$ cat src/rtl/dot_matrix_scanner_if.sv
// rtl/dot_matrix_scanner_if.sv - host/display signal bundle for the dot matrix scanner
interface dot_matrix_scanner_if #(
  parameter int ROWS  = 16,
  parameter int SEL_W = 4
);
  logic [ROWS-1:0]  in_column;
  logic [SEL_W-1:0] in_index;
  logic             LOAD;
  logic             IN_CLR;
  logic             SWAP;
  logic [SEL_W-1:0] column_seg;
  logic [ROWS-1:0]  out_column;
  logic             COLUMN_CLK;
  logic             OUT_CLR;
  logic             FRAME_END;
  logic             swap_pending;

  modport master (
    output in_column, in_index, LOAD, IN_CLR, SWAP,
    input  column_seg, out_column, COLUMN_CLK, OUT_CLR, FRAME_END, swap_pending
  );

  modport slave (
    input  in_column, in_index, LOAD, IN_CLR, SWAP,
    output column_seg, out_column, COLUMN_CLK, OUT_CLR, FRAME_END, swap_pending
  );
endinterface

$ cat src/rtl/dot_matrix_scanner.sv
// rtl/dot_matrix_scanner.sv - double-buffered column-scan LED matrix driver
module dot_matrix_scanner #(
  parameter int ROWS     = 16,
  parameter int COLS     = 16,
  parameter int SEL_W    = 4,
  parameter int SCAN_DIV = 1000,
  parameter int BLANK    = 8
) (
  input  logic                CLK,
  input  logic                RESET,
  dot_matrix_scanner_if.slave bus
);
  localparam int DIV_W = $clog2(SCAN_DIV);

  logic [DIV_W-1:0]           div_cnt, div_nxt;
  logic [SEL_W-1:0]           column, col_nxt;
  logic [COLS-1:0][ROWS-1:0]  front, back, front_nxt, back_nxt;
  logic                       load_q;
  logic                       swap_pending_q, swap_pending_nxt;
  logic                       div_last, col_last, boundary, do_swap, write_edge;
  logic [ROWS-1:0]            row_nxt;

  always_comb begin
    div_last = (div_cnt == DIV_W'(SCAN_DIV - 1));
    col_last = (column == SEL_W'(COLS - 1));
    boundary = div_last && col_last;

    div_nxt = div_last ? '0 : div_cnt + 1'b1;
    col_nxt = column;
    if (div_last) begin
      col_nxt = col_last ? '0 : column + 1'b1;
    end

    // The swap copies the pre-edge back buffer, so a same-cycle write only lands in back.
    do_swap   = boundary && (swap_pending_q || bus.SWAP);
    front_nxt = do_swap ? back : front;

    swap_pending_nxt = swap_pending_q;
    if (do_swap) begin
      swap_pending_nxt = 1'b0;
    end else if (bus.SWAP) begin
      swap_pending_nxt = 1'b1;
    end

    // An index at or beyond COLS matches no column, so such writes fall away.
    write_edge = bus.LOAD && !load_q;
    back_nxt   = back;
    if (bus.IN_CLR) begin
      back_nxt = '0;
    end else if (write_edge) begin
      for (int c = 0; c < COLS; c++) begin
        if (bus.in_index == SEL_W'(c)) begin
          back_nxt[c] = bus.in_column;
        end
      end
    end

    row_nxt = '0;
    for (int c = 0; c < COLS; c++) begin
      if (col_nxt == SEL_W'(c)) begin
        row_nxt = front_nxt[c];
      end
    end
  end

  always_ff @(posedge CLK or negedge RESET) begin
    if (!RESET) begin
      div_cnt          <= '0;
      column           <= '0;
      front            <= '0;
      back             <= '0;
      load_q           <= 1'b1;
      swap_pending_q   <= 1'b0;
      bus.column_seg   <= '0;
      bus.out_column   <= '0;
      bus.COLUMN_CLK   <= 1'b0;
      bus.OUT_CLR      <= 1'b1;
      bus.FRAME_END    <= 1'b0;
      bus.swap_pending <= 1'b0;
    end else begin
      div_cnt          <= div_nxt;
      column           <= col_nxt;
      front            <= front_nxt;
      back             <= back_nxt;
      load_q           <= bus.LOAD;
      swap_pending_q   <= swap_pending_nxt;
      // Outputs carry the decode of the state being entered, keeping them fully registered.
      bus.column_seg   <= col_nxt;
      bus.COLUMN_CLK   <= (div_nxt == '0);
      bus.OUT_CLR      <= (32'(div_nxt) < BLANK);
      bus.out_column   <= (32'(div_nxt) >= BLANK) ? row_nxt : '0;
      bus.FRAME_END    <= boundary;
      bus.swap_pending <= swap_pending_nxt;
    end
  end
endmodule
$ cat src/flat_wrapper.sv
// flat-port wrapper written by rule: the top's interface ports become plain ports
module dot_matrix_scanner_flat 
#(
  parameter int ROWS     = 16,
  parameter int COLS     = 16,
  parameter int SEL_W    = 4,
  parameter int SCAN_DIV = 1000,
  parameter int BLANK    = 8
)
  (CLK, RESET, bus_in_column, bus_in_index, bus_LOAD, bus_IN_CLR, bus_SWAP, bus_column_seg, bus_out_column, bus_COLUMN_CLK, bus_OUT_CLR, bus_FRAME_END, bus_swap_pending);
  dot_matrix_scanner_if #(.ROWS(ROWS), .SEL_W(SEL_W)) bus_i ();
  input  logic CLK;
  input  logic RESET;
  input wire logic [$bits(bus_i.in_column)-1:0] bus_in_column;
  input wire logic [$bits(bus_i.in_index)-1:0] bus_in_index;
  input wire logic [$bits(bus_i.LOAD)-1:0] bus_LOAD;
  input wire logic [$bits(bus_i.IN_CLR)-1:0] bus_IN_CLR;
  input wire logic [$bits(bus_i.SWAP)-1:0] bus_SWAP;
  output wire logic [$bits(bus_i.column_seg)-1:0] bus_column_seg;
  output wire logic [$bits(bus_i.out_column)-1:0] bus_out_column;
  output wire logic [$bits(bus_i.COLUMN_CLK)-1:0] bus_COLUMN_CLK;
  output wire logic [$bits(bus_i.OUT_CLR)-1:0] bus_OUT_CLR;
  output wire logic [$bits(bus_i.FRAME_END)-1:0] bus_FRAME_END;
  output wire logic [$bits(bus_i.swap_pending)-1:0] bus_swap_pending;
  assign bus_i.in_column = bus_in_column;
  assign bus_i.in_index = bus_in_index;
  assign bus_i.LOAD = bus_LOAD;
  assign bus_i.IN_CLR = bus_IN_CLR;
  assign bus_i.SWAP = bus_SWAP;
  assign bus_column_seg = bus_i.column_seg;
  assign bus_out_column = bus_i.out_column;
  assign bus_COLUMN_CLK = bus_i.COLUMN_CLK;
  assign bus_OUT_CLR = bus_i.OUT_CLR;
  assign bus_FRAME_END = bus_i.FRAME_END;
  assign bus_swap_pending = bus_i.swap_pending;
  dot_matrix_scanner #(.ROWS(ROWS), .COLS(COLS), .SEL_W(SEL_W), .SCAN_DIV(SCAN_DIV), .BLANK(BLANK)) u_core (.CLK(CLK), .RESET(RESET), .bus(bus_i));
endmodule
$ cat config.mk
export PLATFORM = ihp-sg13g2
export DESIGN_NAME = dot_matrix_scanner_flat
export DESIGN_NICKNAME = d
export VERILOG_FILES = /design/src/rtl/dot_matrix_scanner_if.sv /design/src/rtl/dot_matrix_scanner.sv /design/src/flat_wrapper.sv
export SDC_FILE = /design/constraint.sdc
export NUM_CORES = 1
export LEC_CHECK = 0
export BUFFER_PORTS_ARGS = -buffer_cell sg13g2_buf_2
export CORE_ASPECT_RATIO = 1.25
export CORE_MARGIN = 18
export CORE_UTILIZATION = 65
export CTS_CLUSTER_SIZE = 8
export DETAILED_ROUTE_END_ITERATION = 7
export PLACE_DENSITY = 0.95
export SKIP_CTS_REPAIR_TIMING = 1
export SLEW_MARGIN = 15
export SYNTH_ARGS = -nofsm -noshare
export SYNTH_HDL_FRONTEND = slang
export SYNTH_SLANG_ARGS = --single-unit
$ cat constraint.sdc
create_clock -name CLK -period 5.4 [get_ports CLK]
set_clock_uncertainty 0.15 [all_clocks]
set_input_delay 0.81 -clock CLK [delete_from_list [all_inputs] [get_ports CLK]]
set_output_delay 0.81 -clock CLK [all_outputs]
set_load 0.005 [all_outputs]
$ cat ihp-sg13g2_excerpts/config.mk
# From ihp-sg13g2/config.mk (excerpt)
# The design's config.mk overrides what is set with ?=.
export DONT_USE_CELLS += \
sg13g2_lgcp_1 \
sg13g2_sighold \
sg13g2_slgcp_1 \
sg13g2_dfrbp_2
export CORE_MARGIN ?= 17.5
export PLACE_DENSITY ?= 0.65
export MIN_ROUTING_LAYER    ?= Metal2
export MAX_ROUTING_LAYER    ?= Metal5
$ cat ihp-sg13g2_excerpts/tech.lef
# From ihp-sg13g2/lef/sg13g2_tech.lef (excerpt)
LAYER Metal2
  TYPE ROUTING ;
  DIRECTION VERTICAL ;
  PITCH 0.48 ;
  WIDTH 0.20 ;
END Metal2
LAYER Metal3
  TYPE ROUTING ;
  DIRECTION HORIZONTAL ;
  PITCH 0.42 ;
  WIDTH 0.20 ;
END Metal3
LAYER Metal4
  TYPE ROUTING ;
  DIRECTION VERTICAL ;
  PITCH 0.48 ;
  WIDTH 0.20 ;
END Metal4
LAYER Metal5
  TYPE ROUTING ;
  DIRECTION HORIZONTAL ;
  PITCH 0.42 ;
  WIDTH 0.20 ;
END Metal5
# From ihp-sg13g2/lef/sg13g2_stdcell.lef (excerpt)
SITE CoreSite
  CLASS CORE ;
  SIZE 0.48 BY 3.78 ;
END CoreSite
$ cat ihp-sg13g2_excerpts/setRC.tcl
# From ihp-sg13g2/setRC.tcl (excerpt)
# Resistance in kohm and capacitance in pF, per um of wire. Final timing uses extracted values instead.
set_layer_rc -layer Metal2 -resistance 2.53519E-03 -capacitance 1.69121E-04
set_layer_rc -layer Metal3 -resistance 1.54329E-03 -capacitance 1.82832E-04
set_layer_rc -layer Metal4 -resistance 6.31424E-04 -capacitance 1.66454E-04
set_layer_rc -layer Metal5 -resistance 6.84051E-04 -capacitance 8.57431E-05
set_wire_rc -signal -resistance 2.07259E-03 -capacitance 1.73072E-04
set_wire_rc -clock -resistance 2.48603E-03 -capacitance 1.44812E-04
$ cat ihp-sg13g2_excerpts/cells.lib
/* Excerpt of the cell library that the flow read, with its values unchanged. It holds, for a
   selection of cell families, the type with the most total area after synthesis of the first run.
   It also covers part of the worst setup path after layout of the first run. Some of that path's
   arcs have their delay table, with only the index points near the path's slews and loads.
   Everything else is left out. */
/* ihp-sg13g2/lib/sg13g2_stdcell_typ_1p20V_25C.lib */
library (sg13g2_stdcell_typ_1p20V_25C) {
  delay_model : table_lookup;
  capacitive_load_unit (1,pf);
  leakage_power_unit : "1pW";
  time_unit : "1ns";
  voltage_unit : "1V";
  input_threshold_pct_fall : 50;
  input_threshold_pct_rise : 50;
  nom_temperature : 25;
  nom_voltage : 1.2;
  output_threshold_pct_fall : 50;
  output_threshold_pct_rise : 50;
  slew_lower_threshold_pct_fall : 20;
  slew_lower_threshold_pct_rise : 20;
  slew_upper_threshold_pct_fall : 80;
  slew_upper_threshold_pct_rise : 80;
  operating_conditions (sg13g2_stdcell_typ_1p20V_25C) {
    process : 1;
    temperature : 25;
    voltage : 1.2;
  }
  lu_table_template (TIMING_DELAY_7x7ds1) {
    variable_1 : input_net_transition;
    variable_2 : total_output_net_capacitance;
  }
  cell (sg13g2_a21oi_1) {
    area : 9.072;
    cell_leakage_power : 114.477;
    pin (Y) {
      direction : "output";
      function : "!((A1*A2)+B1)";
    }
    pin (A1) {
      direction : "input";
      capacitance : 0.00301392;
      rise_capacitance : 0.00298592;
      fall_capacitance : 0.00304192;
    }
    pin (A2) {
      direction : "input";
      capacitance : 0.00304949;
      rise_capacitance : 0.00309582;
      fall_capacitance : 0.00300316;
    }
    pin (B1) {
      direction : "input";
      capacitance : 0.00287829;
      rise_capacitance : 0.0029488;
      fall_capacitance : 0.00280779;
    }
  }
  cell (sg13g2_a21oi_2) {
    area : 14.5152;
    pin (Y) {
      direction : "output";
      function : "!((A1*A2)+B1)";
      timing () {
        related_pin : "A1";
        timing_sense : negative_unate;
        timing_type : combinational;
        cell_fall (TIMING_DELAY_7x7ds1) {
          index_1 ("0.0186, 0.0966");
          index_2 ("0.001, 0.0468");
          values ( \
            "0.0360945, 0.133629", \
            "0.0637239, 0.17566" \
          );
        }
      }
    }
    pin (A1) {
      direction : "input";
      capacitance : 0.00581304;
      rise_capacitance : 0.00575811;
      fall_capacitance : 0.00586796;
    }
    pin (A2) {
      direction : "input";
      capacitance : 0.00608028;
      rise_capacitance : 0.00617136;
      fall_capacitance : 0.0059892;
    }
    pin (B1) {
      direction : "input";
      capacitance : 0.00564011;
      rise_capacitance : 0.00578165;
      fall_capacitance : 0.00549856;
    }
  }
  cell (sg13g2_buf_1) {
    area : 7.2576;
    pin (X) {
      direction : "output";
      function : "A";
      timing () {
        related_pin : "A";
        timing_sense : positive_unate;
        timing_type : combinational;
        cell_rise (TIMING_DELAY_7x7ds1) {
          index_1 ("0.174, 0.3294, 0.6408, 1.263");
          index_2 ("0.039, 0.0648, 0.108");
          values ( \
            "0.214343, 0.286279, 0.406452", \
            "0.246186, 0.317797, 0.437829", \
            "0.292117, 0.363637, 0.483223", \
            "0.358203, 0.429152, 0.5489" \
          );
        }
      }
    }
    pin (A) {
      direction : "input";
      capacitance : 0.00226339;
      rise_capacitance : 0.00229273;
      fall_capacitance : 0.00223405;
    }
  }
  cell (sg13g2_dfrbpq_1) {
    area : 48.9888;
    cell_leakage_power : 510.516;
    pin (Q) {
      direction : "output";
      function : "IQ";
    }
    pin (CLK) {
      direction : "input";
      capacitance : 0.00276968;
      rise_capacitance : 0.00296935;
      fall_capacitance : 0.00253673;
    }
    pin (D) {
      direction : "input";
      capacitance : 0.00141962;
      rise_capacitance : 0.00140953;
      fall_capacitance : 0.00142972;
    }
    pin (RESET_B) {
      direction : "input";
      capacitance : 0.00508666;
      rise_capacitance : 0.00509659;
      fall_capacitance : 0.00507838;
    }
    ff (IQ,IQN) {
      clear : "RESET_B'";
      clocked_on : "CLK";
      next_state : "D";
    }
  }
  cell (sg13g2_mux2_1) {
    area : 18.144;
    cell_leakage_power : 246.339;
    pin (X) {
      direction : "output";
      function : "(!S*A0)+(S*A1)";
    }
    pin (A0) {
      direction : "input";
      capacitance : 0.00278055;
      rise_capacitance : 0.00282301;
      fall_capacitance : 0.00273808;
    }
    pin (A1) {
      direction : "input";
      capacitance : 0.00288461;
      rise_capacitance : 0.0029269;
      fall_capacitance : 0.00284232;
    }
    pin (S) {
      direction : "input";
      capacitance : 0.00505031;
      rise_capacitance : 0.00509659;
      fall_capacitance : 0.00500403;
    }
  }
  cell (sg13g2_nand2_1) {
    area : 7.2576;
    cell_leakage_power : 81.2456;
    pin (Y) {
      direction : "output";
      function : "!(A*B)";
    }
    pin (A) {
      direction : "input";
      capacitance : 0.00288593;
      rise_capacitance : 0.00292764;
      fall_capacitance : 0.00284422;
    }
    pin (B) {
      direction : "input";
      capacitance : 0.00297812;
      rise_capacitance : 0.00309603;
      fall_capacitance : 0.0028602;
    }
  }
  cell (sg13g2_nand4_1) {
    area : 10.8864;
    pin (Y) {
      direction : "output";
      function : "!(A*B*C*D)";
      timing () {
        related_pin : "B";
        timing_sense : negative_unate;
        timing_type : combinational;
        cell_fall (TIMING_DELAY_7x7ds1) {
          index_1 ("0.0966, 0.174");
          index_2 ("0.001, 0.0234, 0.039");
          values ( \
            "0.0971045, 0.281225, 0.404159", \
            "0.115536, 0.311595, 0.435433" \
          );
        }
      }
    }
    pin (A) {
      direction : "input";
      capacitance : 0.00287103;
      rise_capacitance : 0.00290247;
      fall_capacitance : 0.00283958;
    }
    pin (B) {
      direction : "input";
      capacitance : 0.00301034;
      rise_capacitance : 0.00310698;
      fall_capacitance : 0.00291369;
    }
    pin (C) {
      direction : "input";
      capacitance : 0.00302907;
      rise_capacitance : 0.00313842;
      fall_capacitance : 0.00291972;
    }
    pin (D) {
      direction : "input";
      capacitance : 0.00299934;
      rise_capacitance : 0.00312127;
      fall_capacitance : 0.00287742;
    }
  }
  cell (sg13g2_nor4_2) {
    area : 21.7728;
    pin (Y) {
      direction : "output";
      function : "!(A+B+C+D)";
      timing () {
        related_pin : "D";
        timing_sense : negative_unate;
        timing_type : combinational;
        cell_rise (TIMING_DELAY_7x7ds1) {
          index_1 ("0.0966, 0.174, 0.3294");
          index_2 ("0.001, 0.0468, 0.078");
          values ( \
            "0.0865372, 0.365531, 0.550956", \
            "0.10441, 0.392836, 0.578081", \
            "0.129409, 0.45039, 0.636735" \
          );
        }
      }
    }
    pin (A) {
      direction : "input";
      capacitance : 0.00575888;
      rise_capacitance : 0.00569235;
      fall_capacitance : 0.0058254;
    }
    pin (B) {
      direction : "input";
      capacitance : 0.00571716;
      rise_capacitance : 0.00569981;
      fall_capacitance : 0.0057345;
    }
    pin (C) {
      direction : "input";
      capacitance : 0.00567206;
      rise_capacitance : 0.00570015;
      fall_capacitance : 0.00564397;
    }
    pin (D) {
      direction : "input";
      capacitance : 0.00553397;
      rise_capacitance : 0.00571868;
      fall_capacitance : 0.00534926;
    }
  }
}
**After elaboration in Yosys (flattened, before gate mapping)**

Cells that the tools add are included.

- $add $sub $neg: 2
- Magnitude comparators: 2
- Eq/ne operators: 32
- Multiplexer cells: 41
- Reductions and logical operators: 42

Operator list:

| kind | count |
|---|---|
| $mux W256 | 3 |
| $mux W16 | 33 |
| $eq A4 B4 Y1 const B | 17 |
| $reduce_bool A2 Y1 | 18 |
| $eq A4 B3 Y1 const B | 8 |
| $reduce_and A2 Y1 | 16 |
| $eq A4 B2 Y1 const B | 4 |
| $add A10 B1 Y10 const B | 1 |
| $eq A10 B10 Y1 const B | 1 |
| $ge A10 B4 Y1 const B | 1 |
| $logic_not A10 Y1 | 1 |
| $lt A10 B4 Y1 const B | 1 |
| $mux W10 | 1 |
| $eq A4 B1 Y1 const B | 2 |
| $logic_not A4 Y1 | 2 |
| $mux W4 | 2 |
| $add A4 B1 Y4 const B | 1 |
| $logic_and A1 B1 Y1 | 3 |
| $mux W1 | 2 |
| $logic_not A1 Y1 | 1 |
| $logic_or A1 B1 Y1 | 1 |

- Flip-flop bits (word level): 547
- Input bits: 25
- Output and inout port bits: 24
- Word-level logic and storage cells: 159

**Logic depth before layout (Yosys ltp)**

Gate-level depths: netlist of the first run.

- Depth in word-level cells: 21
- Gate-level depth with buffers: 13
- Depth with buffers taken out: 7

**Least setup slack after synthesis of the first run**

OpenSTA, ideal clock, no wires.

- Kind: input-to-reg
- Start: input port bus_SWAP
- End: register u_core.bus.out_column[6] (netlist name)
- Library setup time: 0.125 ns
- Arrival time: 1.777 ns
- Data required time: 5.125 ns
- Slack: 3.348 ns
- Stages on the path: 9
- Path buffers: 3
- Cells stage by stage: nor2_1 > nor4_2 > buf_8 > buf_16 > buf_16 > mux2_2 > a22oi_1 > and4_1 > a21oi_2

RTL lines:

| element | RTL line | source |
|---|---|---|
| start, declared | flat_wrapper.sv:18 | `input wire logic [$bits(bus_i.SWAP)-1:0] bus_SWAP;` |

**Use of the excerpt's cells after synthesis of the first run**

Instances and area:

| library cell | count | total area (um^2) |
|---|---|---|
| dfrbpq_1 | 547 | 26796.9 |
| mux2_1 | 256 | 4644.9 |
| nand2_1 | 534 | 3875.6 |
| a21oi_1 | 260 | 2358.7 |
| buf_1 | 130 | 943.5 |
| a21oi_2 | 16 | 232.2 |
| nand4_1 | 4 | 43.5 |
| nor4_2 | 1 | 21.8 |
| other types (24) | 350 | 4765.2 |
| total | 2098 | 43682.3 |

**Slew, load and delay along the final worst setup path of the first run**

Loads are pin plus wire capacitance. Wire resistance can move a delay away from a plain table lookup.

- Kind: reg-to-reg
- Clock arrival at the launching flip-flop: 0.3253 ns

Arcs:

| library cell | pins | transitions | wire delay to the input (ns) | slew at the input (ns) | fanout | load (pF) | arc delay (ns) | output arrival (ns) |
|---|---|---|---|---|---|---|---|---|
| dfrbpq_1 | CLK -> Q | rise -> rise | 0.0000 | 0.0224 | 6 | 0.0315 | 0.2456 | 0.5710 |
| and4_1 | C -> X | rise -> rise | 0.0002 | 0.1332 | 6 | 0.0254 | 0.2640 | 0.8351 |
| nand4_1 | B -> Y | rise -> fall | 0.0004 | 0.1213 | 5 | 0.0270 | 0.3187 | 1.1542 |
| nor4_2 | D -> Y | fall -> rise | 0.0002 | 0.3189 | 8 | 0.0765 | 0.6225 | 1.7769 |
| buf_1 | A -> X | rise -> rise | 0.0022 | 0.6820 | 8 | 0.0723 | 0.3866 | 2.1657 |
| buf_1 | A -> X | rise -> rise | 0.0027 | 0.2993 | 6 | 0.0572 | 0.2896 | 2.4580 |
| buf_1 | A -> X | rise -> rise | 0.0012 | 0.2380 | 7 | 0.0506 | 0.2591 | 2.7184 |
| buf_1 | A -> X | rise -> rise | 0.0013 | 0.2113 | 8 | 0.0574 | 0.2724 | 2.9920 |
| mux2_1 | S -> X | rise -> fall | 0.0016 | 0.2384 | 2 | 0.0158 | 0.2493 | 3.2429 |
| a22oi_1 | A1 -> Y | fall -> rise | 0.0004 | 0.0725 | 1 | 0.0100 | 0.1278 | 3.3711 |
| and4_1 | C -> X | rise -> rise | 0.0002 | 0.1425 | 1 | 0.0104 | 0.2120 | 3.5833 |
| a21oi_2 | A1 -> Y | rise -> fall | 0.0002 | 0.0664 | 1 | 0.0034 | 0.0587 | 3.6422 |

- Arrival time: 3.6422 ns
- Data required time: 5.4408 ns
- Slack: 1.7986 ns

==> results of run 1 <==
-- layer usage --
layer,GRT usage,share of wire,up-vias
Metal4,0.0696,0.20,111
Metal2,0.435,0.41,9954
Metal1,-,-,8074
Metal5,0.00114,0.0074,-
Metal3,0.239,0.38,2653
-- placed cells by master, fill, tap and decap left out, drive strengths merged --
cell type and count:
xor2 4, buf 452, nor2b 5, nor3 10, nand2b 10, or3 1
inv 9, nor2 25, nand3 9, nand2 534, and3 2, and4 34
dfrbpq 547, nor4 5, a22oi 128, o21ai 6, nand3b 2, a21oi 276
mux2 257, or2 3, nand4 4, and2 4, xnor2 7
-- final timing paths --
path / start / end / slack [ps] / cells past startpoint
max: u_core.div_cnt[5]$_DFF_PN0_ / u_core.bus.out_column[11]$_DFF_PN0_ / 1800 / 11
min: u_core.back[255]$_DFFE_PN0P_ / u_core.back[255]$_DFFE_PN0P_ / 150 / 2
max reg2reg: u_core.div_cnt[5]$_DFF_PN0_ / u_core.bus.out_column[11]$_DFF_PN0_ / 1800 / 11
min reg2reg: u_core.back[255]$_DFFE_PN0P_ / u_core.back[255]$_DFFE_PN0P_ / 150 / 2
max in group asynchronous: RESET / u_core.back[186]$_DFFE_PN0P_ / 2900 / 7
min in group asynchronous: RESET / u_core.back[80]$_DFFE_PN0P_ / 800 / 2
-- through the flow --
stage	utilization	instance area [um2]	hold slack [ps]
2_1_floorplan	-	43700	117
3_3_place_gp	0.654	43500	130
3_5_place_dp	0.654	43500	141
4_1_cts	0.721	47900	149
5_1_grt	0.721	47900	165
6_report	0.721	47900	150
-- power groups by stage --
stage | Sequential [mW] | Combinational, mW | Clock [mW]
6_report | 5.50 | 0.170 | 3.95
5_1_grt | 5.50 | 0.177 | 4.03
4_1_cts | 5.50 | 0.161 | 3.89
3_5_place_dp | 5.55 | 0.151 | 0
3_3_place_gp | 5.55 | 0.145 | 0
2_1_floorplan | 5.55 | 0.0486 | 0
-- Yosys cell counts, types with 5 or more instances --
| cell | count | area, um2 |
|---|---|---|
| nor2b_1 | 5 | 45.4 |
| nand3_1 | 9 | 81.6 |
| nor2_1 | 24 | 174 |
| buf_8 | 16 | 377 |
| inv_1 | 9 | 49.0 |
| xnor2_1 | 7 | 102 |
| dfrbpq_1 | 547 | 26800 |
| and4_1 | 34 | 494 |
| a21oi_2 | 16 | 232 |
| a21oi_1 | 260 | 2360 |
| nand2b_1 | 9 | 81.6 |
| nand2_1 | 534 | 3880 |
| nor3_1 | 10 | 90.7 |
| buf_4 | 22 | 319 |
| buf_2 | 26 | 236 |
| o21ai_1 | 6 | 54.4 |
| mux2_1 | 256 | 4640 |
| a22oi_1 | 128 | 1390 |
| buf_16 | 22 | 998 |
| buf_1 | 130 | 943 |
-- critical path, delay by kind of cell (launching register included) --
kind / cells / cell delay, ps
buf+inv: 4 / 1210
mux: 1 / 250
compound gates: 2 / 190
flops: 1 / 250
simple gates: 4 / 1410
-- final cells by class --
type,instances,area (um2),share of cell area
Timing Repair Buffer,354,2660,0.0554
Inverter,9,49.0,0.00102
Clock buffer,98,4450,0.0928
Multi-Input combinational cell,1326,14000,0.292
Sequential cell,547,26800,0.559
-- cell families (layout without fill, tap and decap cells) --
family,Yosys count,after routing,share of synthesized area
and+or+nand+nor,648,648,0.117
DFF,547,547,0.613
AOI/OAI and AO/OA,410,410,0.0923
muxes,257,257,0.107
buffers and inverters,225,461,0.0669
xor gates and xnor gates,11,11,0.00366
-- sequential cells by signal, indices dropped and copies added (netlist names) --
signal / cells
u_core.back: 256
u_core.front: 256
u_core.bus.out_column: 16
u_core.div_cnt: 10
u_core.bus.column_seg: 4
u_core.bus.COLUMN_CLK: 1
u_core.bus.FRAME_END: 1
u_core.bus.OUT_CLR: 1
u_core.bus.swap_pending: 1
u_core.load_q: 1
==> run_results.csv, run 1 <==
group,metric,value,unit
run_status,status,"finished, violations left",
run_status,violations,"fanout limit",
drt,postRouteAntennaNets,0,
floorplanning,rows,76,
power,switching_share,0.151,
power,p_int,8.16,mW
layout,final_layout_size_suffix_gt1_frac,0.0711,
clock_network,cts.sinks,547,
sta,rsz0062_at_grt,"no",
power,seq_power_share,0.572,
setup_path,path_cells,"and4_1, nand4_1, nor4_2, buf_1, buf_1, buf_1, buf_1, mux2_1, a22oi_1, and4_1, a21oi_2",
sta,finalSetupViolations,0,
power,power.leakage,1600,nW
global_route,grt_pass1_wl,174000,um
setup_path,worstPathRequired,5440,ps
global_route,grt-ovfl-total,0,
floorplanning,pin_count,49,
sta,max-slew-margin-rel,0.444,
yosys,synth_ff_type,"dfrbpq_1",
yosys,netlist_area,43700,um2
floorplanning,die_h,326,um
drt,dr_total_vias,20800,
hold_path,hp-class,"reg -> reg",
drt,wl_per_cell,51.7,um
drt,drc_errors,0,
clock_network,clockRootBuffer,"buf_16",
setup_path,cp_common_cell,"buf_1",
global_route,grtUsageTotal,0.179,
setup_path,arrival,3640,ps
layout,fillers,2204,
sta,drv_fanout,1,
sta,finalHoldViolCount,0,
floorplanning,coreArea,66500,um2
drt,wl,121000,um
layout,diodes,0,
layout,syn_to_final_growth,9.68,%
drt,dr_wl_metal3,45900,um
yosys,ys_ff_latch,547,
sta,drv_slew,0,
yosys,syn_nets,2123,
yosys,synth_cell_types,32,
sta,fin_crit,3600,ps
placed_design,gp_congestion,0.516,
sta,fin_crit_sh,0.667,
floorplanning,die-area,87300,um2
drt,drt-vias-per-instance,8.91,
global_route,grt_pass1_vias,19700,
sta,worst_pin_slew,1390,ps
global_route,grt_max_degree,17,
clock_network,cts.clk_slew.worst_paths,30,ps
sta,clock.fmax,278,MHz
clock_network,cts_buffers,86,
yosys,yosys_warnings,1,
placed_design,dp_hpwl,73400,um
sta,finalSetupTns,0,ps
setup_path,critical_path.startpoint_type,"register",
floorplanning,start_util,0.657,
floorplanning,tap_cells,0,
power,powerDensity,201,nW/um2
clock_network,cts_tree,"built",
clock_network,insertion_delay,330,ps
global_route,grt_antenna_before_repair,0,
setup_path,slowest_stage,"nor4_2",
setup_path,cp-end-kind,"register",
clock_network,clockBufferDepth,3,
setup_path,max_stage_delay,620,ps
sta,layout_setup_ws,1800,ps
layout,nets,2349,
setup_path,crit_path_max_fanout,8,
power,p_switching,1.46,mW
power,p_comb_frac,0.018,
power,ir_drop,1960,uV
setup_path,crit_type,"reg -> reg",
yosys,synth_area_per_cell,20.8,um2
placed_design,dp.cells,2236,
power,power.share.clock,0.410,
power,p_total,9.62,mW
floorplanning,fp.dieW,268,um
clock_network,cts.htree.levels,4,
drt,wl_metal4,24400,um
placed_design,pre_cts_ws,2020,ps
drt,drt_iter0_markers,2595,
yosys,netlist_instances,2098,
drt,wl_metal2,49600,um
drt,drtPass1Iterations,5,
layout,layout.cells.non_filler,2334,
run,cap_violations,0,
yosys,ys_seq_area_frac,0.613,
placed_design,io_buffers,48,
Power figures use the tool's default switching activity.
==> run 2, diff against run 1 <==
--- a/config.mk
+++ b/config.mk
@@ -5,13 +5,14 @@
 export SDC_FILE = /design/constraint.sdc
 export NUM_CORES = 1
 export LEC_CHECK = 0
+export ABC_AREA = 1
 export BUFFER_PORTS_ARGS = -buffer_cell sg13g2_buf_2
 export CORE_ASPECT_RATIO = 1.25
 export CORE_MARGIN = 18
-export CORE_UTILIZATION = 65
+export CORE_UTILIZATION = 61
 export CTS_CLUSTER_SIZE = 8
 export DETAILED_ROUTE_END_ITERATION = 7
-export PLACE_DENSITY = 0.95
+export PLACE_DENSITY = 0.92
 export SKIP_CTS_REPAIR_TIMING = 1
 export SLEW_MARGIN = 15
 export SYNTH_ARGS = -nofsm -noshare
==> constraint.sdc (replaced) <==
create_clock -name CLK -period 3.5 [get_ports CLK]
set_clock_uncertainty 0.15 [all_clocks]
set_input_delay 0.525 -clock CLK [delete_from_list [all_inputs] [get_ports CLK]]
set_output_delay 0.525 -clock CLK [all_outputs]
set_load 0.005 [all_outputs]
==> run 2 against run 1 <==
The run still ends with fanout limit unresolved. First-iteration DRC count down 2.3%. Non-clock buffer count up 43. Setup slack worse by 1500 ps. Sequential power up 60%. Clock power up 53%. Maximum frequency up 13%. Highest routed layer unchanged.
==> run_results.csv, run 2 <==
group,metric,value,unit
run_status,status,"finished, violations left",
run_status,violations,"fanout limit",
yosys,synth_most_common_cell,"nand2_1",
layout,reg.largest.list,"u_core.back: 256 flops, u_core.front: 256 flops, u_core.bus.out_column: 16 flops",
sta,finalHoldViolCount,0,
yosys,netlist_instances,2842,
sta,drv_fanout,1,
drt,dr_total_vias,23500,
sta,finalSetupTns,0,ps
global_route,grt_pass1_vias,22100,
placed_design,io_buffers,48,
setup_path,critical_path.startpoint_type,"register",
power,power.leakage,1980,nW
drt,wl_metal4,17300,um
setup_path,cp_common_cell,"nand2_1",
floorplanning,start_util,0.616,
sta,drv_slew,0,
yosys,synthSimpleGateAreaFrac,0.288,
sta,worst_pin_slew,815,ps
sta,clock.fmax,313,MHz
yosys,ys_seq_area_frac,0.576,
yosys,synth_cell_types,31,
drt,drt-vias-per-instance,7.50,
layout,mostFrequentLayoutCell,"nand2_1",
drt,postRouteAntennaNets,0,
floorplanning,die-area,97600,um2
yosys,synth_area_leaders,"dfrbpq_1 (58%), nand2_1 (12%), nand3_1 (7.7%), o21ai_1 (4.7%), and2_1 (2.5%)",
hold_path,hp-class,"reg -> reg",
yosys,synth-compound-area-share,0.0518,
global_route,grt_pass1_wl,169000,um
sta,fin_crit,3200,ps
drt,drc_errors,0,
drt,drt_iter0_markers,2536,
floorplanning,die_h,345,um
setup_path,slowest_stage,"nor3_1",
yosys,syn_nets,2867,
layout,syn_to_final_growth,10.8,%
power,ir_drop,5740,uV
yosys,ys_ff_latch,547,
floorplanning,fp.dieW,283,um
yosys,synth_ff_type,"dfrbpq_1",
layout,layout_common_cells,"nand2_1 (777), dfrbpq_1 (547), nand3_1 (393), buf_1 (327), o21ai_1 (242)",
layout,final_layout_size_suffix_gt1_frac,0.0875,
yosys,synth_area_per_cell,16.4,um2
layout,nets,3147,
global_route,grtUsageTotal,0.149,
setup_path,worstPathRequired,3560,ps
floorplanning,rows,81,
yosys,netlist_area,46500,um2
setup_path,max_stage_delay,720,ps
setup_path,crit_path_max_fanout,8,
setup_path,crit_family,"simple AND/OR/NAND/NOR gates",
yosys,synth_top_area_frac,0.576,
floorplanning,tap_cells,0,
layout,diodes,0,
drt,wl_metal2,52400,um
clock_network,insertion_delay,330,ps
sta,finalSetupViolations,0,
yosys,yosys_warnings,1,
setup_path,path_cells,"nand2_1, nor3_2, nand4_1, nor3_1, buf_8, buf_8, buf_2, buf_1, nand3_1, nand3_1, nand2_1, nor2_1, nand2_1, nor2_2, nor2b_2",
yosys,synth_mux_area_frac,0.00624,
drt,drtPass1Iterations,5,
clock_network,cts.sinks,547,
global_route,grt-ovfl-total,0,
setup_path,cp-end-kind,"register",
yosys,synth_top_area_cell,"dfrbpq_1",
power,powerDensity,296,nW/um2
clock_network,cts.clk_slew.worst_paths,20,ps
clock_network,clockRootBuffer,"buf_16",
yosys,synthTopCellsByCount,"nand2_1 (777), dfrbpq_1 (547), nand3_1 (393)",
sta,max-slew-margin-rel,0.675,
placed_design,pre_cts_ws,676,ps
clock_network,cts_tree,"built",
sta,rsz0062_at_grt,"no",
sta,fin_crit_sh,0.913,
placed_design,gp_congestion,0.510,
clock_network,cts_buffers,86,
floorplanning,pin_count,49,
yosys,synth_comb_area_leader,"simple AND/OR/NAND/NOR gates",
global_route,grt_antenna_before_repair,0,
layout,postLayoutCellArea,51600,um2
clock_network,cts.htree.levels,4,
global_route,grt_max_degree,17,
placed_design,placed_area,47100,um2
drt,wl_per_cell,35.9,um
setup_path,worst-path-buf-inv,4,
yosys,synth_xor_xnor_area_share,0.00125,
run,cap_violations,0,
drt,dr_wl_metal3,42300,um
setup_path,crit_type,"reg -> reg",
clock_network,clockBufferDepth,3,
setup_path,arrival,3260,ps
placed_design,dp_hpwl,69800,um
sta,layout_setup_ws,303,ps
floorplanning,coreArea,75500,um2
drt,wl,112000,um
## run 2: cell types whose count changed in the layout (fill, tap and decap cells not counted), moves of 43 or more
cell | previous run | this run
nand2_2 | 0 | 58
nand2b_1 | 9 | 112
inv_1 | 9 | 191
and2_1 | 4 | 130
mux2_1 | 256 | 16
nand2_1 | 534 | 777
a21oi_1 | 260 | 1
nand3_1 | 9 | 393
nor2_1 | 24 | 67
a22oi_1 | 128 | 0
o21ai_1 | 6 | 242
## run 2: final cells by class
class	count	area [um2]
multi-input combinational	1897	16100
fill	2854	24000
sequential	547	26800
inverter	193	1060
timing repair buffer	397	3120
clock buffer	98	4450
## run 2: path summary, 6_finish.rpt
path | startpoint | end | slack, ps | cells after the start
setup / recovery | u_core.div_cnt[7]$_DFF_PN0_ | u_core.bus.out_column[12]$_DFF_PN0_ | 300 | 15
hold / removal | u_core.div_cnt[2]$_DFF_PN0_ | u_core.div_cnt[2]$_DFF_PN0_ | 130 | 1
min in group asynchronous | RESET | u_core.div_cnt[2]$_DFF_PN0_ | 330 | 1
hold reg to reg | u_core.div_cnt[2]$_DFF_PN0_ | u_core.div_cnt[2]$_DFF_PN0_ | 130 | 1
max in group asynchronous | RESET | u_core.back[181]$_DFFE_PN0P_ | 1750 | 6
setup reg to reg | u_core.div_cnt[7]$_DFF_PN0_ | u_core.bus.out_column[12]$_DFF_PN0_ | 300 | 15
## run 2: where the power goes
| part | internal, mW | switching [mW] |
|---|---|---|
| sequential | 8.70 | 0.0750 |
| combinational | 0.112 | 0.339 |
| clock | 4.06 | 1.98 |
## run 2: cells by family after synthesis
| family | count (synthesis) |
|---|---|
| compound gates | 259 |
| flops | 547 |
| mux | 16 |
| xor+xnor | 4 |
| simple gates | 1618 |
| buf+inv | 398 |
## run 2: through the flow
step	util	hold slack (ps)	cells	power [mW]
3_3_place_gp	0.624	120	3034	9.21
4_1_cts	0.683	129	3132	15.2
5_1_grt	0.683	107	3132	15.5
6_report	0.683	127	3132	15.3
3_5_place_dp	0.624	123	3034	9.24
2_1_floorplan	-	108	2842	9.02
## run 2: per-layer routing
metal,track usage,vias to the layer above,part of all wire
Metal1,-,10000,-
Metal2,0.390,11200,0.47
Metal3,0.195,2217,0.38
Metal4,0.0387,54,0.15
Metal5,0.000351,-,0.0032
==> run 3, diff against run 2 <==
--- a/config.mk
+++ b/config.mk
@@ -7,12 +7,12 @@
 export LEC_CHECK = 0
 export ABC_AREA = 1
 export BUFFER_PORTS_ARGS = -buffer_cell sg13g2_buf_2
-export CORE_ASPECT_RATIO = 1.25
+export CORE_ASPECT_RATIO = 0.8
 export CORE_MARGIN = 18
-export CORE_UTILIZATION = 61
+export CORE_UTILIZATION = 65
 export CTS_CLUSTER_SIZE = 8
 export DETAILED_ROUTE_END_ITERATION = 7
-export PLACE_DENSITY = 0.92
+export PLACE_DENSITY = 0.95
 export SKIP_CTS_REPAIR_TIMING = 1
 export SLEW_MARGIN = 15
 export SYNTH_ARGS = -nofsm -noshare
==> constraint.sdc (replaced) <==
create_clock -name CLK -period 3.8 [get_ports CLK]
set_clock_uncertainty 0.15 [all_clocks]
set_input_delay 0.57 -clock CLK [delete_from_list [all_inputs] [get_ports CLK]]
set_output_delay 0.57 -clock CLK [all_outputs]
set_load 0.005 [all_outputs]
==> run 3 against run 2 <==
The run still ends with fanout limit unresolved. Sequential cell count unchanged. Maximum frequency rose by 2.8%. Setup slack gained 390 ps. Global-route usage is 0.64 points lower. Wire length is 9.2% lower. Via count is 5.9% lower. Final area fell by 0.29%. Core utilization up 4.1 points.
==> run_results.csv, run 3 (synthesis gave the netlist of run 2 again) <==
group,metric,value,unit
global_route,grt_pass1_vias,21200,
global_route,grt_max_degree,17,
setup_path,reg2reg_from,"u_core.div_cnt[7]$_DFF_PN0_",
run_status,status,"finished, violations left",
power,seq_power_share,0.576,
sta,clock.fmax,322,MHz
sta,finalSetupTns,0,ps
run,cap_violations,0,
floorplanning,coreArea,71100,um2
global_route,grt-ovfl-total,0,
sta,drv_slew,0,
sta,drv_fanout,1,
setup_path,path_cells,"nand2_1, nor3_2, nand4_1, nor3_1, buf_4, buf_1, buf_1, nand3_1, nand3_1, nand2_1, nor2_2, nand2_1, nor2_2, nor2b_1",
setup_path,critical_path.startpoint_type,"register",
clock_network,cts.clk_slew.worst_paths,30,ps
sta,fin_crit_sh,0.818,
floorplanning,tap_cells,0,
layout,diodes,0,
clock_network,cts_tree,"built",
power,power.share.clock,0.396,
layout,utilization,0.723,
power,switching_share,0.155,
floorplanning,start_util,0.654,
sta,max-slew-margin-rel,0.697,
clock_network,clockBufferDepth,3,
floorplanning,rows,63,
setup_path,rrSetupSlack,690,ps
placed_design,dp.cells,3031,
drt,postRouteAntennaNets,0,
layout,postLayoutCellArea,51400,um2
setup_path,worstSetupEndpoint,"u_core.bus.out_column[15]$_DFF_PN0_",
power,p_switching,2.17,mW
drt,wl_metal2,49800,um
sta,layout_setup_ws,690,ps
placed_design,gp_congestion,0.535,
setup_path,cp_common_cell,"nand2_1",
global_route,grt_antenna_before_repair,0,
drt,dr_wl_metal3,40700,um
setup_path,regToRegEndpoint,"u_core.bus.out_column[15]$_DFF_PN0_",
drt,drt_iter0_markers,2020,
layout,mostFrequentLayoutCell,"nand2_1",
sta,finalSetupViolations,0,
clock_network,clockRootBuffer,"buf_16",
layout,seq_area,26800,um2
hold_path,hp-class,"reg -> reg",
power,power.leakage,1680,nW
layout,layout.cells.non_filler,3129,
setup_path,max_stage_delay,660,ps
clock_network,cts_buffers,86,
power,p_comb_frac,0.028,
setup_path,ff2ff_path_depth,14,
power,powerDensity,273,nW/um2
global_route,grt_pass1_wl,156000,um
sta,rsz0062_at_grt,"no",
power,p_int,11.9,mW
power,p_total,14.0,mW
setup_path,worstSetupStartpoint,"u_core.div_cnt[7]$_DFF_PN0_",
power,ir_drop,4500,uV
clock_network,cts.sinks,547,
floorplanning,die_h,275,um
drt,wl_per_cell,32.6,um
layout,fillers,2651,
sta,worst_pin_slew,759,ps
layout,multi_input_area,16100,um2
drt,drt-vias-per-instance,7.06,
clock_network,insertion_delay,330,ps
drt,drc_errors,0,
placed_design,pre_cts_ws,852,ps
placed_design,placed_area,47000,um2
layout,layout_common_cells,"nand2_1 (777), dfrbpq_1 (547), nand3_1 (393), buf_1 (338), o21ai_1 (242)",
clock_network,cts.htree.levels,4,
layout,final_layout_size_suffix_gt1_frac,0.0831,
setup_path,crit_path_max_fanout,8,
run_status,violations,"fanout limit",
drt,dr_total_vias,22100,
layout,syn_to_final_growth,10.5,%
sta,fin_crit,3110,ps
floorplanning,die-area,92300,um2
setup_path,cp-end-kind,"register",
setup_path,worstPathRequired,3850,ps
floorplanning,pin_count,49,
placed_design,io_buffers,48,
sta,holdWs,132,ps
placed_design,dp_hpwl,70200,um
global_route,grtUsageTotal,0.143,
setup_path,arrival,3160,ps
layout,reg.largest.list,"u_core.back: 256 flops, u_core.front: 256 flops, u_core.bus.out_column: 16 flops",
setup_path,crit_type,"reg -> reg",
layout,nets,3144,
setup_path,slowest_stage,"nor3_1",
floorplanning,fp.dieW,335,um
drt,wl_metal4,11200,um
drt,drtPass1Iterations,6,
sta,finalHoldViolCount,0,
drt,wl,102000,um
## run 3: changes by cell type in the layout (fill, tap and decap cells not counted), sizes merged
| cell | change |
|---|---|
| buf | -3 |
## run 3: routing by layer
layer	track usage	share of wire	vias to the layer above
Metal3	0.202	0.40	1506
Metal1	-	-	10000
Metal4	0.0222	0.11	30
Metal5	0.000704	0.0027	-
Metal2	0.364	0.49	10500
## run 3: worst min path at each step
stage	from	endpoint	slack [ps]	cells after the start
finish	u_core.div_cnt[1]$_DFF_PN0_	u_core.div_cnt[1]$_DFF_PN0_	130	1
global route	u_core.back[22]$_DFFE_PN0P_	u_core.back[22]$_DFFE_PN0P_	150	2
CTS	u_core.div_cnt[1]$_DFF_PN0_	u_core.div_cnt[1]$_DFF_PN0_	130	1
detailed placement	u_core.div_cnt[1]$_DFF_PN0_	u_core.div_cnt[1]$_DFF_PN0_	120	1
global placement	u_core.div_cnt[0]$_DFF_PN0_	u_core.div_cnt[0]$_DFF_PN0_	120	1
floorplan	u_core.div_cnt[1]$_DFF_PN0_	u_core.div_cnt[1]$_DFF_PN0_	110	1
## run 3: final cells by class
cell class | count | area share
Sequential cell | 547 | 0.521
Multi-Input combinational cell | 1897 | 0.314
Clock buffer | 98 | 0.0865
Timing Repair Buffer | 394 | 0.0577
Inverter | 193 | 0.0206
## run 3: power by group through the flow
stage	clock (mW)	combinational [mW]	sequential (mW)
after floorplan	0	0.188	8.12
final	5.55	0.398	8.08
after global routing	5.74	0.433	8.09
after detailed placement	0	0.372	8.13
after CTS	5.53	0.386	8.08
after global placement	0	0.349	8.12
## run 3: critical path: cells and delay by family, from the launching register on
kind	cells	cell delay, ps
and+or+nand+nor	11	1830
buffers and inverters	3	790
DFF	1	220
